File: config.mk
export PLATFORM = ihp-sg13g2
export DESIGN_NAME = mul_div_unit
export DESIGN_NICKNAME = d
export VERILOG_FILES = /design/src/rtl/mul_div_unit.sv
export SDC_FILE = /design/constraint.sdc
export NUM_CORES = 1
export LEC_CHECK = 0
export ABC_AREA = 1
export BUFFER_PORTS_ARGS = -buffer_cell sg13g2_buf_2
export CAP_MARGIN = 20
export CORE_MARGIN = 20
export CORE_UTILIZATION = 50
export CTS_BUF_LIST = sg13g2_buf_4
export DETAILED_ROUTE_END_ITERATION = 10
export GPL_ROUTABILITY_DRIVEN = 1
export PLACE_DENSITY = 0.78
export SYNTH_ARGS = -nofsm -noshare
export SYNTH_HDL_FRONTEND = slang
export SYNTH_SLANG_ARGS = --single-unit
export TNS_END_PERCENT = 30
File: constraint.sdc
create_clock -name clk -period 4.3 [get_ports clk]
set_clock_uncertainty 0.1 [all_clocks]
set_input_delay 0.86 -clock clk [delete_from_list [all_inputs] [get_ports clk]]
set_output_delay 0.86 -clock clk [all_outputs]
set_load 0.03 [all_outputs]
File: src/rtl/mul_div_unit.sv
// Iterative 32x32 multiply / divide with HI/LO result registers; fixed 33-cycle latency from start to result.
// No backpressure: start, mthi and mtlo are dropped while busy; mthi/mtlo take priority over start in IDLE.
module mul_div_unit (
  input  logic        clk,
  input  logic        reset,
  input  logic        start,
  input  logic [1:0]  op,
  input  logic [31:0] A,
  input  logic [31:0] B,
  input  logic        mthi,
  input  logic        mtlo,
  output logic        busy,
  output logic        done,
  output logic [31:0] HI,
  output logic [31:0] LO
);

  typedef enum logic [1:0] {IDLE, RUN, FIX} state_t;

  state_t      state, state_nxt;
  logic [4:0]  cnt;
  logic        launch, wr_res;
  logic        is_div, neg_q, neg_r, div_zero;
  logic [31:0] mc, acc_hi, acc_lo;
  logic [31:0] a_mag, b_mag;
  logic [32:0] mul_sum, div_shift, div_diff;
  logic        div_ok;
  logic [63:0] prod, prod_fix;
  logic [31:0] q_fix, r_fix, res_hi, res_lo;

  always_ff @(posedge clk or posedge reset) begin
    if (reset) state <= IDLE;
    else       state <= state_nxt;
  end

  always_comb begin
    state_nxt = state;
    launch    = 1'b0;
    wr_res    = 1'b0;
    busy      = 1'b0;
    case (state)
      IDLE: begin
        if (start && !mthi && !mtlo) begin
          launch    = 1'b1;
          state_nxt = RUN;
        end
      end
      RUN: begin
        busy = 1'b1;
        if (cnt == 5'd31) state_nxt = FIX;
      end
      FIX: begin
        busy      = 1'b1;
        wr_res    = 1'b1;
        state_nxt = IDLE;
      end
      default: state_nxt = IDLE;
    endcase
  end

  // Signed ops work on magnitudes; the sign is restored in FIX.
  assign a_mag = (op[0] && A[31]) ? (32'd0 - A) : A;
  assign b_mag = (op[0] && B[31]) ? (32'd0 - B) : B;

  // Multiply: acc_hi accumulates, acc_lo holds the multiplier and shifts in product bits.
  assign mul_sum = {1'b0, acc_hi} + (acc_lo[0] ? {1'b0, mc} : 33'd0);

  // Divide: acc_hi is the partial remainder, acc_lo shifts dividend out and quotient in.
  assign div_shift = {acc_hi, acc_lo[31]};
  assign div_diff  = div_shift - {1'b0, mc};
  assign div_ok    = ~div_diff[32];

  always_ff @(posedge clk or posedge reset) begin
    if (reset) begin
      cnt      <= 5'd0;
      is_div   <= 1'b0;
      neg_q    <= 1'b0;
      neg_r    <= 1'b0;
      div_zero <= 1'b0;
      mc       <= 32'd0;
      acc_hi   <= 32'd0;
      acc_lo   <= 32'd0;
    end else if (launch) begin
      cnt      <= 5'd0;
      is_div   <= op[1];
      neg_q    <= op[0] & (A[31] ^ B[31]);
      neg_r    <= op[0] & A[31];
      div_zero <= op[1] & (B == 32'd0);
      acc_hi   <= 32'd0;
      mc       <= op[1] ? b_mag : a_mag;
      acc_lo   <= op[1] ? a_mag : b_mag;
    end else if (state == RUN) begin
      cnt <= cnt + 5'd1;
      if (is_div) begin
        acc_hi <= div_ok ? div_diff[31:0] : div_shift[31:0];
        acc_lo <= {acc_lo[30:0], div_ok};
      end else begin
        acc_hi <= mul_sum[32:1];
        acc_lo <= {mul_sum[0], acc_lo[31:1]};
      end
    end
  end

  assign prod     = {acc_hi, acc_lo};
  assign prod_fix = neg_q ? (64'd0 - prod) : prod;
  // Divide by zero leaves |A| as remainder, so only the quotient needs forcing.
  assign q_fix    = div_zero ? 32'hFFFF_FFFF : (neg_q ? (32'd0 - acc_lo) : acc_lo);
  assign r_fix    = neg_r ? (32'd0 - acc_hi) : acc_hi;
  assign res_hi   = is_div ? r_fix : prod_fix[63:32];
  assign res_lo   = is_div ? q_fix : prod_fix[31:0];

  always_ff @(posedge clk or posedge reset) begin
    if (reset) begin
      HI   <= 32'd0;
      LO   <= 32'd0;
      done <= 1'b0;
    end else begin
      done <= wr_res;
      if (wr_res) begin
        HI <= res_hi;
        LO <= res_lo;
      end else if (state == IDLE) begin
        if (mthi) HI <= A;
        if (mtlo) LO <= A;
      end
    end
  end

endmodule

==> results.ini, run 1 <==
[status]
status=finished, violations left
violations=max-fanout violations

[sta]
tightest_slew_ps=422.4
final-setup-viol-count=0
layout_worst_path_cycle_share=0.9384
final_hold_viol_count=0
rsz0062_at_grt=true
slew_violations=0
layout_setup_ws_ps=265.0
finalCriticalPeriod_ps=4035
drv_fanout=1
fmax_mhz=247.8
maxSlewHeadroom=0.8315

[worst_setup_path]
cp.required_ps=4460
r2r_setup_slack_ps=260
worstPathArrival_ps=4200
cp_num_buf_inv=6
cpPeakStageDelay_ps=250
worst-path-max-fanout=7
reg2reg_from=acc_lo[1]$_DFFE_PP0P_
reg2reg_depth=37
cpMostUsedCell=nor2_2
crit_start=acc_lo[1]$_DFFE_PP0P_
critPathTopFamily=simple AND/OR/NAND/NOR gates
worstSetupStartpointType=register
critPathKind=reg -> reg
slowest_stage=dfrbpq_1
crit_end=HI[26]$_DFFE_PP0P_
r2r_end=HI[26]$_DFFE_PP0P_
endpoint_kind=register
cp_num_cells=37

[clock_network]
clock_sinks=172
cts_buffer_depth=3
clkLatencyLatePin_ps=410
clk_pin_slew_ps=40
cts_max_level=5
cts_root_buf=buf_4
cts_made_buffers=49
cts_tree=done

[floorplan]
taps=0
dieArea_um2=71550
core_um2=50630
boundaryPins=137
chipWidth_um=267.5
start_util=0.5110
fp-row-count=59
die_height_um=267.5

[grt]
grt_max_degree=17
grt_pass1_vias=15209
antenna_found_initial=0
gr-total-overflow=0
grt_pass1_wl_um=103200
track_usage=0.1215

[placement]
dpl_worst_slack_ps=56.73
hpwl_um=55730
io_buffers=136
gp_congestion=0.5856

[synth]
synth_fp_nets=2279
synth_cell_types=35
ys_seq_area_frac=0.3257
syn_area_per_cell_um2=11.72
synth_seq_cells=172
syn_inst=2208
synthesis.area_um2=25880
yosys_warnings=1

[detailed_routing]
antenna_left=0
first_pass_iters=5
wl_um=68410
viasPerCell=6.705
vias=16254
wl_per_cell_um=28.22
first_iter_violations=1200
route.detailed.drc=0

[power_and_ir_drop]
leakage_nw=1522
power.internal_mw=5.563
vdd_drop_max_uv=6870
total_power_mw=9.924
pwr-share-comb=0.542
p_sw_mw=4.360
switching_share=0.4393
p_per_area_nw_per_um2=355.0
seqPwrFrac=0.370
p_clk_frac=0.088

[cells_and_area]
drive_gt1_frac=0.09942
area_growth_pct=8.036
multi_input_area_um2=14570
num-fill-cells=3025
most-common-layout-cells=386 x nand2_1, 272 x inv_1, 261 x o21ai_1
regArea_um2=8428
fin_nets=2485
final_util=0.5521
layout_commonest_cell=nand2_1
antennaDiodeCount=0

[hold_path]
hp-class=reg -> reg

[job]
maxCapViolCount=0

-- final cells by class --
cell class | count | area share
clock buffer | 49 | 0.02544
clock inverter | 12 | 0.002337
inverter | 270 | 0.05426
timing repair buffer | 327 | 0.09541
multi-input combinational | 1594 | 0.5211
sequential | 172 | 0.3015
-- cells in the mapped netlist --
library cell / count / share of area
nor2b_1: 34 / 0.012
nand2_2: 11 / 0.0046
nor3_1: 46 / 0.016
inv_8: 2 / 0.0014
nand2b_1: 41 / 0.014
inv_1: 260 / 0.055
a21oi_1: 135 / 0.047
or2_1: 7 / 0.0025
a22oi_1: 131 / 0.055
buf_4: 3 / 0.0017
nor4_2: 2 / 0.0017
xor2_1: 11 / 0.0062
nor2_1: 211 / 0.059
buf_2: 15 / 0.0053
nand4_1: 9 / 0.0038
nand3b_1: 6 / 0.0029
a21o_1: 10 / 0.0049
buf_1: 151 / 0.042
buf_8: 1 / 0.00091
nand3_1: 128 / 0.045
dfrbpq_1: 172 / 0.33
o21ai_1: 261 / 0.092
inv_2: 6 / 0.0017
nand2_1: 391 / 0.11
nor2_2: 11 / 0.0046
or3_1: 1 / 0.00049
xnor2_1: 115 / 0.065
a21oi_2: 1 / 0.00056
inv_4: 2 / 0.00084
buf_16: 2 / 0.0035
and2_1: 7 / 0.0025
a221oi_1: 12 / 0.0067
nor2b_2: 4 / 0.0020
and3_1: 3 / 0.0015
nor4_1: 6 / 0.0025
-- power groups by stage --
stage          sequential (mW)  combinational [mW]  clock (mW)
2_1_floorplan             3.70                3.81           0
3_3_place_gp              3.68                5.06           0
3_5_place_dp              3.69                5.17           0
4_1_cts                   3.67                5.20       0.871
5_1_grt                   3.73                5.94       0.948
6_report                  3.68                5.38       0.872
-- flip-flops by register name, indices dropped and copies added (netlist names) --
register  flops
HI           32
neg_r         1
neg_q         1
LO           32
state         2
div_zero      1
is_div        1
acc_lo       32
acc_hi       32
mc           32
cnt           5
done          1
-- metrics by stage --
stage                     area (um2)  std cells  setup TNS [ps]  hold slack (ps)
after floorplan                25880       2208               0            174.9
after global placement         26990       2344               0            179.3
after detailed placement       26990       2344               0            184.4
after CTS                      27770       2405               0            197.7
after global routing           27950       2424          -953.2            215.2
final                          27950       2424               0            193.9
-- worst min-delay path by stage --
stage / startpoint / endpoint / cells past startpoint
after floorplan: cnt[0]$_DFFE_PP0P_ / cnt[0]$_DFFE_PP0P_ / 1
after global placement: LO[2]$_DFFE_PP0P_ / LO[2]$_DFFE_PP0P_ / 2
after detailed placement: LO[10]$_DFFE_PP0P_ / LO[10]$_DFFE_PP0P_ / 2
after CTS: LO[10]$_DFFE_PP0P_ / LO[10]$_DFFE_PP0P_ / 2
after global routing: LO[19]$_DFFE_PP0P_ / LO[19]$_DFFE_PP0P_ / 2
final: LO[10]$_DFFE_PP0P_ / LO[10]$_DFFE_PP0P_ / 2
-- metal layers --
layer	vias up	wire [um]	global-route usage
Metal5	-	224	0
Metal2	7512	31600	0.2998
Metal1	7761	-	-
Metal4	19	7180	0.008753
Metal3	962	29400	0.1898
-- kinds of logic (layout without fill, tap and decap cells) --
group	after synthesis	after routing	share of synthesized area
buf+inv	442	658	0.1124
compound gates	550	550	0.2060
xor+xnor	126	126	0.07070
simple gates	918	918	0.2852
flops	172	172	0.3257
-- worst min-delay path, stage by stage (launching register included) --
cell and delay [ps]:
dfrbpq_1 190, nand2_1 40, o21ai_1 40
-- repair_timing --
| action | 4_1_cts | 5_1_grt |
|---|---|---|
| setup endpoints to repair | 0 | 41 |
| setup buffers | 0 | 19 |
| hold endpoints to repair | 0 | 0 |
| resized for setup | 0 | 16 |
| hold buffers | 0 | 0 |
(Power assumes the default switching activity.)
==> run 2, diff against run 1 <==
--- a/config.mk
+++ b/config.mk
@@ -9,11 +9,11 @@
 export BUFFER_PORTS_ARGS = -buffer_cell sg13g2_buf_2
 export CAP_MARGIN = 20
 export CORE_MARGIN = 20
-export CORE_UTILIZATION = 50
+export CORE_UTILIZATION = 43
 export CTS_BUF_LIST = sg13g2_buf_4
 export DETAILED_ROUTE_END_ITERATION = 10
 export GPL_ROUTABILITY_DRIVEN = 1
-export PLACE_DENSITY = 0.78
+export PLACE_DENSITY = 0.69
 export SYNTH_ARGS = -nofsm -noshare
 export SYNTH_HDL_FRONTEND = slang
 export SYNTH_SLANG_ARGS = --single-unit
==> results.ini, run 2 (synthesis results as in run 1) <==
[status]
status=finished, violations left
violations=max-fanout violations

[worst_setup_path]
critPathTopFamily=simple AND/OR/NAND/NOR gates
worstSetupStartpointType=register
cpMostUsedCell=nor2_2
cp.required_ps=4490  ; +30 ps
cpPeakStageDelay_ps=220  ; -30 ps
worst-path-max-fanout=7  ; unchanged
crit_start=acc_lo[0]$_DFFE_PP0P_
endpoint_kind=register
r2r_setup_slack_ps=170  ; -90 ps
cp_num_buf_inv=5  ; -1
reg2reg_depth=36  ; -2.7%
crit_end=HI[27]$_DFFE_PP0P_
reg2reg_from=acc_lo[0]$_DFFE_PP0P_
r2r_end=HI[27]$_DFFE_PP0P_
cp_num_cells=36  ; -2.7%
slowest_stage=dfrbpq_2
worstPathArrival_ps=4320  ; +120 ps
critPathKind=reg -> reg

[hold_path]
hp-class=reg -> reg

[clock_network]
cts_max_level=5  ; unchanged
cts_root_buf=buf_4
clock_sinks=172  ; unchanged
clk_pin_slew_ps=50  ; about the same
cts_tree=done
cts_buffer_depth=3  ; unchanged
cts_made_buffers=49  ; unchanged
clkLatencyLatePin_ps=410  ; about the same

[sta]
drv_fanout=1  ; unchanged
fmax_mhz=242.2  ; -2.3%
fin_setup_tns_ps=0  ; unchanged
maxSlewHeadroom=0.8225  ; -0.008993
slew_violations=0  ; unchanged
tightest_slew_ps=445.0  ; +22.55 ps
finalCriticalPeriod_ps=4129  ; +93.77 ps
final_hold_viol_count=0  ; unchanged
final-setup-viol-count=0  ; unchanged
layout_worst_path_cycle_share=0.9602  ; +0.02181

[detailed_routing]
wl_um=70880  ; +3.6%
first_iter_violations=1113  ; -7.2%
antenna_left=0  ; unchanged
wl_per_cell_um=29.02  ; +2.8%
viasPerCell=6.575  ; -1.9%
vias=16062  ; -1.2%
route.detailed.drc=0  ; unchanged
first_pass_iters=5  ; unchanged

[floorplan]
die_height_um=285.3  ; +6.7%
chipWidth_um=285.3  ; +6.7%
dieArea_um2=81400  ; +14%
fp-row-count=64  ; +8.5%
boundaryPins=137  ; unchanged
core_um2=59220  ; +17%
taps=0  ; unchanged
start_util=0.4369  ; -0.07410

[cells_and_area]
drive_gt1_frac=0.09701  ; -0.002411
antennaDiodeCount=0  ; unchanged
fin_cells=2443  ; +0.78%
layout_commonest_cell=nand2_1
final_util=0.4738  ; -0.07825
area_growth_pct=8.450
fin_nets=2504  ; +0.76%
most-common-layout-cells=387 x nand2_1, 272 x inv_1, 261 x o21ai_1

[placement]
hpwl_um=58250  ; +4.5%
place_inst=2350  ; +0.26%
gp_congestion=0.5285  ; -9.8%
io_buffers=136  ; unchanged

[power_and_ir_drop]
leakage_nw=2043  ; +34%
vdd_drop_max_uv=11220  ; +63%
p_per_area_nw_per_um2=353.8  ; -0.34%
total_power_mw=9.929  ; about the same

[job]
maxCapViolCount=0  ; unchanged

[grt]
track_usage=0.1119  ; -0.009661
grt_max_degree=17  ; unchanged
gr-total-overflow=0  ; unchanged
grt_pass1_wl_um=106200  ; +3.0%
antenna_found_initial=0  ; unchanged
grt_pass1_vias=15551  ; +2.2%

==> run 2: cell types whose count changed in the layout (fill, tap and decap cells not counted), moves of 2 or more <==
cell / change
dfrbpq_2: +2
dfrbpq_1: -2
buf_4: -2
buf_1: +23
==> run 2: layer usage <==
metal	up-vias	global-route usage	wire length, um
Metal5	-	0	168
Metal4	14	0.005158	5409
Metal3	737	0.1756	30790
Metal2	7490	0.2779	34510
Metal1	7821	-	-
==> run 2: timing repair <==
item,4_1_cts,5_1_grt
setup buffers,0,32
hold buffers,0,0
endpoints found under the setup margin,0,34
gates resized for setup,0,11
==> run 2: worst min-delay path by stage <==
stage / startpoint / end / slack, ps / depth (start not counted)
floorplan: cnt[0]$_DFFE_PP0P_ / cnt[0]$_DFFE_PP0P_ / 170 / 1
global placement: LO[10]$_DFFE_PP0P_ / LO[10]$_DFFE_PP0P_ / 180 / 2
detailed placement: LO[2]$_DFFE_PP0P_ / LO[2]$_DFFE_PP0P_ / 180 / 2
CTS: LO[2]$_DFFE_PP0P_ / LO[2]$_DFFE_PP0P_ / 200 / 2
global route: LO[3]$_DFFE_PP0P_ / LO[3]$_DFFE_PP0P_ / 220 / 2
finish: LO[2]$_DFFE_PP0P_ / LO[2]$_DFFE_PP0P_ / 200 / 2
==> run 2: area by class of cell <==
cell class / instances / area [um2]
multi-input combinational: 1594 / 14560
inverter: 270 / 1517
timing repair buffer: 346 / 2772
clock buffer: 49 / 711.2
fill: 3744 / 31160
clock inverter: 12 / 65.32
sequential: 172 / 8432
==> run 2: worst reg2reg max path, delay by kind of cell, from the launching register on <==
family / cells / stage delay [ps]
AND/OR/NAND/NOR: 31 / 3480
flip-flops: 1 / 220
buffers and inverters: 5 / 190
==> run 2: metrics by stage <==
step	setup WS, ps	area (um2)	hold slack, ps
after detailed placement	4.932	27020	184.1
after floorplan	208.9	25880	174.9
after global routing	-98.41	28060	218.5
final	171.2	28060	196.0
after global placement	51.09	27020	182.5
after CTS	291.6	27790	199.8
==> run 2: power by group <==
| group | switching, mW | internal, mW |
|---|---|---|
| Sequential | 0.472 | 3.22 |
| Clock | 0.455 | 0.426 |
| Combinational | 3.46 | 1.90 |
| Total | 4.38 | 5.54 |
==> run 3, diff against run 2 <==
--- a/config.mk
+++ b/config.mk
@@ -13,7 +13,8 @@
 export CTS_BUF_LIST = sg13g2_buf_4
 export DETAILED_ROUTE_END_ITERATION = 10
 export GPL_ROUTABILITY_DRIVEN = 1
-export PLACE_DENSITY = 0.69
+export PLACE_DENSITY = 0.67
+export SLEW_MARGIN = 20
 export SYNTH_ARGS = -nofsm -noshare
 export SYNTH_HDL_FRONTEND = slang
 export SYNTH_SLANG_ARGS = --single-unit
==> constraint.sdc (replaced) <==
create_clock -name clk -period 3.9 [get_ports clk]
set_clock_uncertainty 0.1 [all_clocks]
set_input_delay 0.78 -clock clk [delete_from_list [all_inputs] [get_ports clk]]
set_output_delay 0.78 -clock clk [all_outputs]
set_load 0.03 [all_outputs]
==> results.ini, run 3 (synthesis results as in run 1) <==
[status]
status=finished, violations left
violations=max-fanout violations

[sta]
drv_fanout=1  ; unchanged
layout_worst_path_cycle_share=0.9559  ; -0.004242
rsz0062_at_grt=true
fin_setup_tns_ps=0  ; unchanged
slew_violations=0  ; unchanged
tightest_slew_ps=578.4  ; +133.4 ps
finalCriticalPeriod_ps=3728  ; -400.6 ps
maxSlewHeadroom=0.7693  ; -0.05319
final_hold_viol_count=0  ; unchanged
final-setup-viol-count=0  ; unchanged
fmax_mhz=268.2  ; +11%

[worst_setup_path]
endpoint_kind=register
critPathKind=reg -> reg
worstPathArrival_ps=3910  ; -410 ps
slowest_stage=dfrbpq_2
cpPeakStageDelay_ps=220  ; about the same
worst-path-max-fanout=6  ; -1
worstSetupStartpointType=register
cp.required_ps=4080  ; -410 ps
cpMostUsedCell=nor2_2

[clock_network]
clkLatencyLatePin_ps=410  ; about the same
cts_root_buf=buf_4
clock_sinks=172  ; unchanged
cts_max_level=5  ; unchanged
cts_buffer_depth=3  ; unchanged
clk_pin_slew_ps=50  ; about the same
cts_tree=done
cts_made_buffers=49  ; unchanged

[cells_and_area]
drive_gt1_frac=0.1094  ; +0.01241
fin_nets=2556  ; +2.1%
area_growth_pct=10.62
final_area_um2=28620  ; +2.0%
num-fill-cells=3760  ; +0.43%
most-common-layout-cells=381 x nand2_1, 269 x inv_1, 261 x o21ai_1
layout_commonest_cell=nand2_1
regArea_um2=8439  ; about the same
antennaDiodeCount=0  ; unchanged
multi_input_area_um2=14630  ; +0.46%

[floorplan]
taps=0  ; unchanged
dieArea_um2=81400  ; unchanged
boundaryPins=137  ; unchanged
chipWidth_um=285.3  ; unchanged
fp-row-count=64  ; unchanged
core_um2=59220  ; unchanged
die_height_um=285.3  ; unchanged
start_util=0.4369  ; unchanged

[detailed_routing]
first_pass_iters=5  ; unchanged
wl_um=73270  ; +3.4%
first_iter_violations=1174  ; +5.5%
viasPerCell=6.506  ; -1.0%
vias=16232  ; +1.1%
route.detailed.drc=0  ; unchanged
wl_per_cell_um=29.37  ; +1.2%
antenna_left=0  ; unchanged

[power_and_ir_drop]
vdd_drop_max_uv=20800  ; +85%
leakage_nw=2001  ; -2.1%
p_per_area_nw_per_um2=391.7  ; +11%
total_power_mw=11.21  ; +13%

[grt]
grt_pass1_vias=15320  ; -1.5%
antenna_found_initial=0  ; unchanged
gr-total-overflow=0  ; unchanged
grt_pass1_wl_um=108300  ; +2.0%
grt_max_degree=17  ; unchanged
track_usage=0.1148  ; +0.002900

[placement]
gp_congestion=0.5346  ; +1.2%
hpwl_um=59510  ; +2.2%
placed_area_um2=27460  ; +1.6%
io_buffers=136  ; unchanged

[job]
maxCapViolCount=0  ; unchanged

[hold_path]
hp-class=reg -> reg

[run 3: changes by cell type in the layout (fill, tap and decap cells not counted), sizes merged]
cell and delta:
buf +52
[run 3: metal layers]
metal	track usage	wire length [um]	part of all wire	vias to the layer above
Metal4	0.004254	5290	0.072	9
Metal2	0.2861	35930	0.49	7548
Metal1	-	-	-	7929
Metal5	0	88	0.0012	-
Metal3	0.1802	31960	0.44	746
[run 3: critical path, delay by kind of cell (launching register included)]
| family | cells | cell delay, ps |
|---|---|---|
| AO/OA/AOI/OAI | 2 | 140 |
| buffers and inverters | 7 | 330 |
| flip-flops | 1 | 220 |
| AND/OR/NAND/NOR | 30 | 2780 |
[run 3: repair_timing]
action                     in CTS  in global routing
hold buffers                    0                  0
setup endpoints to repair       0                 59
setup buffers                   0                 35
resized for setup               0                 41
[run 3: power breakdown]
part | internal (mW) | total (mW) | switching (mW)
clock network | 0.470 | 0.968 | 0.497
logic | 2.23 | 6.16 | 3.93
registers | 3.55 | 4.08 | 0.526
total | 6.25 | 11.2 | 4.95
[run 3: layout make-up]
class,instances,share of cell area
inverter,270,0.05318
clock buffer,49,0.02485
timing repair buffer,398,0.1137
sequential,172,0.2948
clock inverter,12,0.002282
multi-input combinational,1594,0.5112
[run 3: final timing paths]
path / cells after the start / start / endpoint / slack, ps
max: 39 / acc_lo[1]$_DFFE_PP0P_ / HI[30]$_DFFE_PP0P_ / 170
min: 2 / LO[29]$_DFFE_PP0P_ / LO[29]$_DFFE_PP0P_ / 190
max reg2reg: 39 / acc_lo[1]$_DFFE_PP0P_ / HI[30]$_DFFE_PP0P_ / 170
min reg2reg: 2 / LO[29]$_DFFE_PP0P_ / LO[29]$_DFFE_PP0P_ / 190
max in group asynchronous: 6 / reset / LO[11]$_DFFE_PP0P_ / 2110
min in group asynchronous: 3 / reset / acc_lo[19]$_DFFE_PP0P_ / 770
[run 3: stage by stage]
| stage | worst slack, ps | hold slack (ps) | util | instances |
|---|---|---|---|---|
| 6_report | 171.8 | 194.4 | 0.4833 | 2495 |
| 3_5_place_dp | -191.5 | 182.2 | 0.4636 | 2399 |
| 4_1_cts | 106.2 | 196.7 | 0.4767 | 2460 |
| 5_1_grt | -142.7 | 214.1 | 0.4833 | 2495 |
| 3_3_place_gp | -115.4 | 181.2 | 0.4636 | 2399 |
| 2_1_floorplan | 187.3 | 174.9 | - | 2208 |
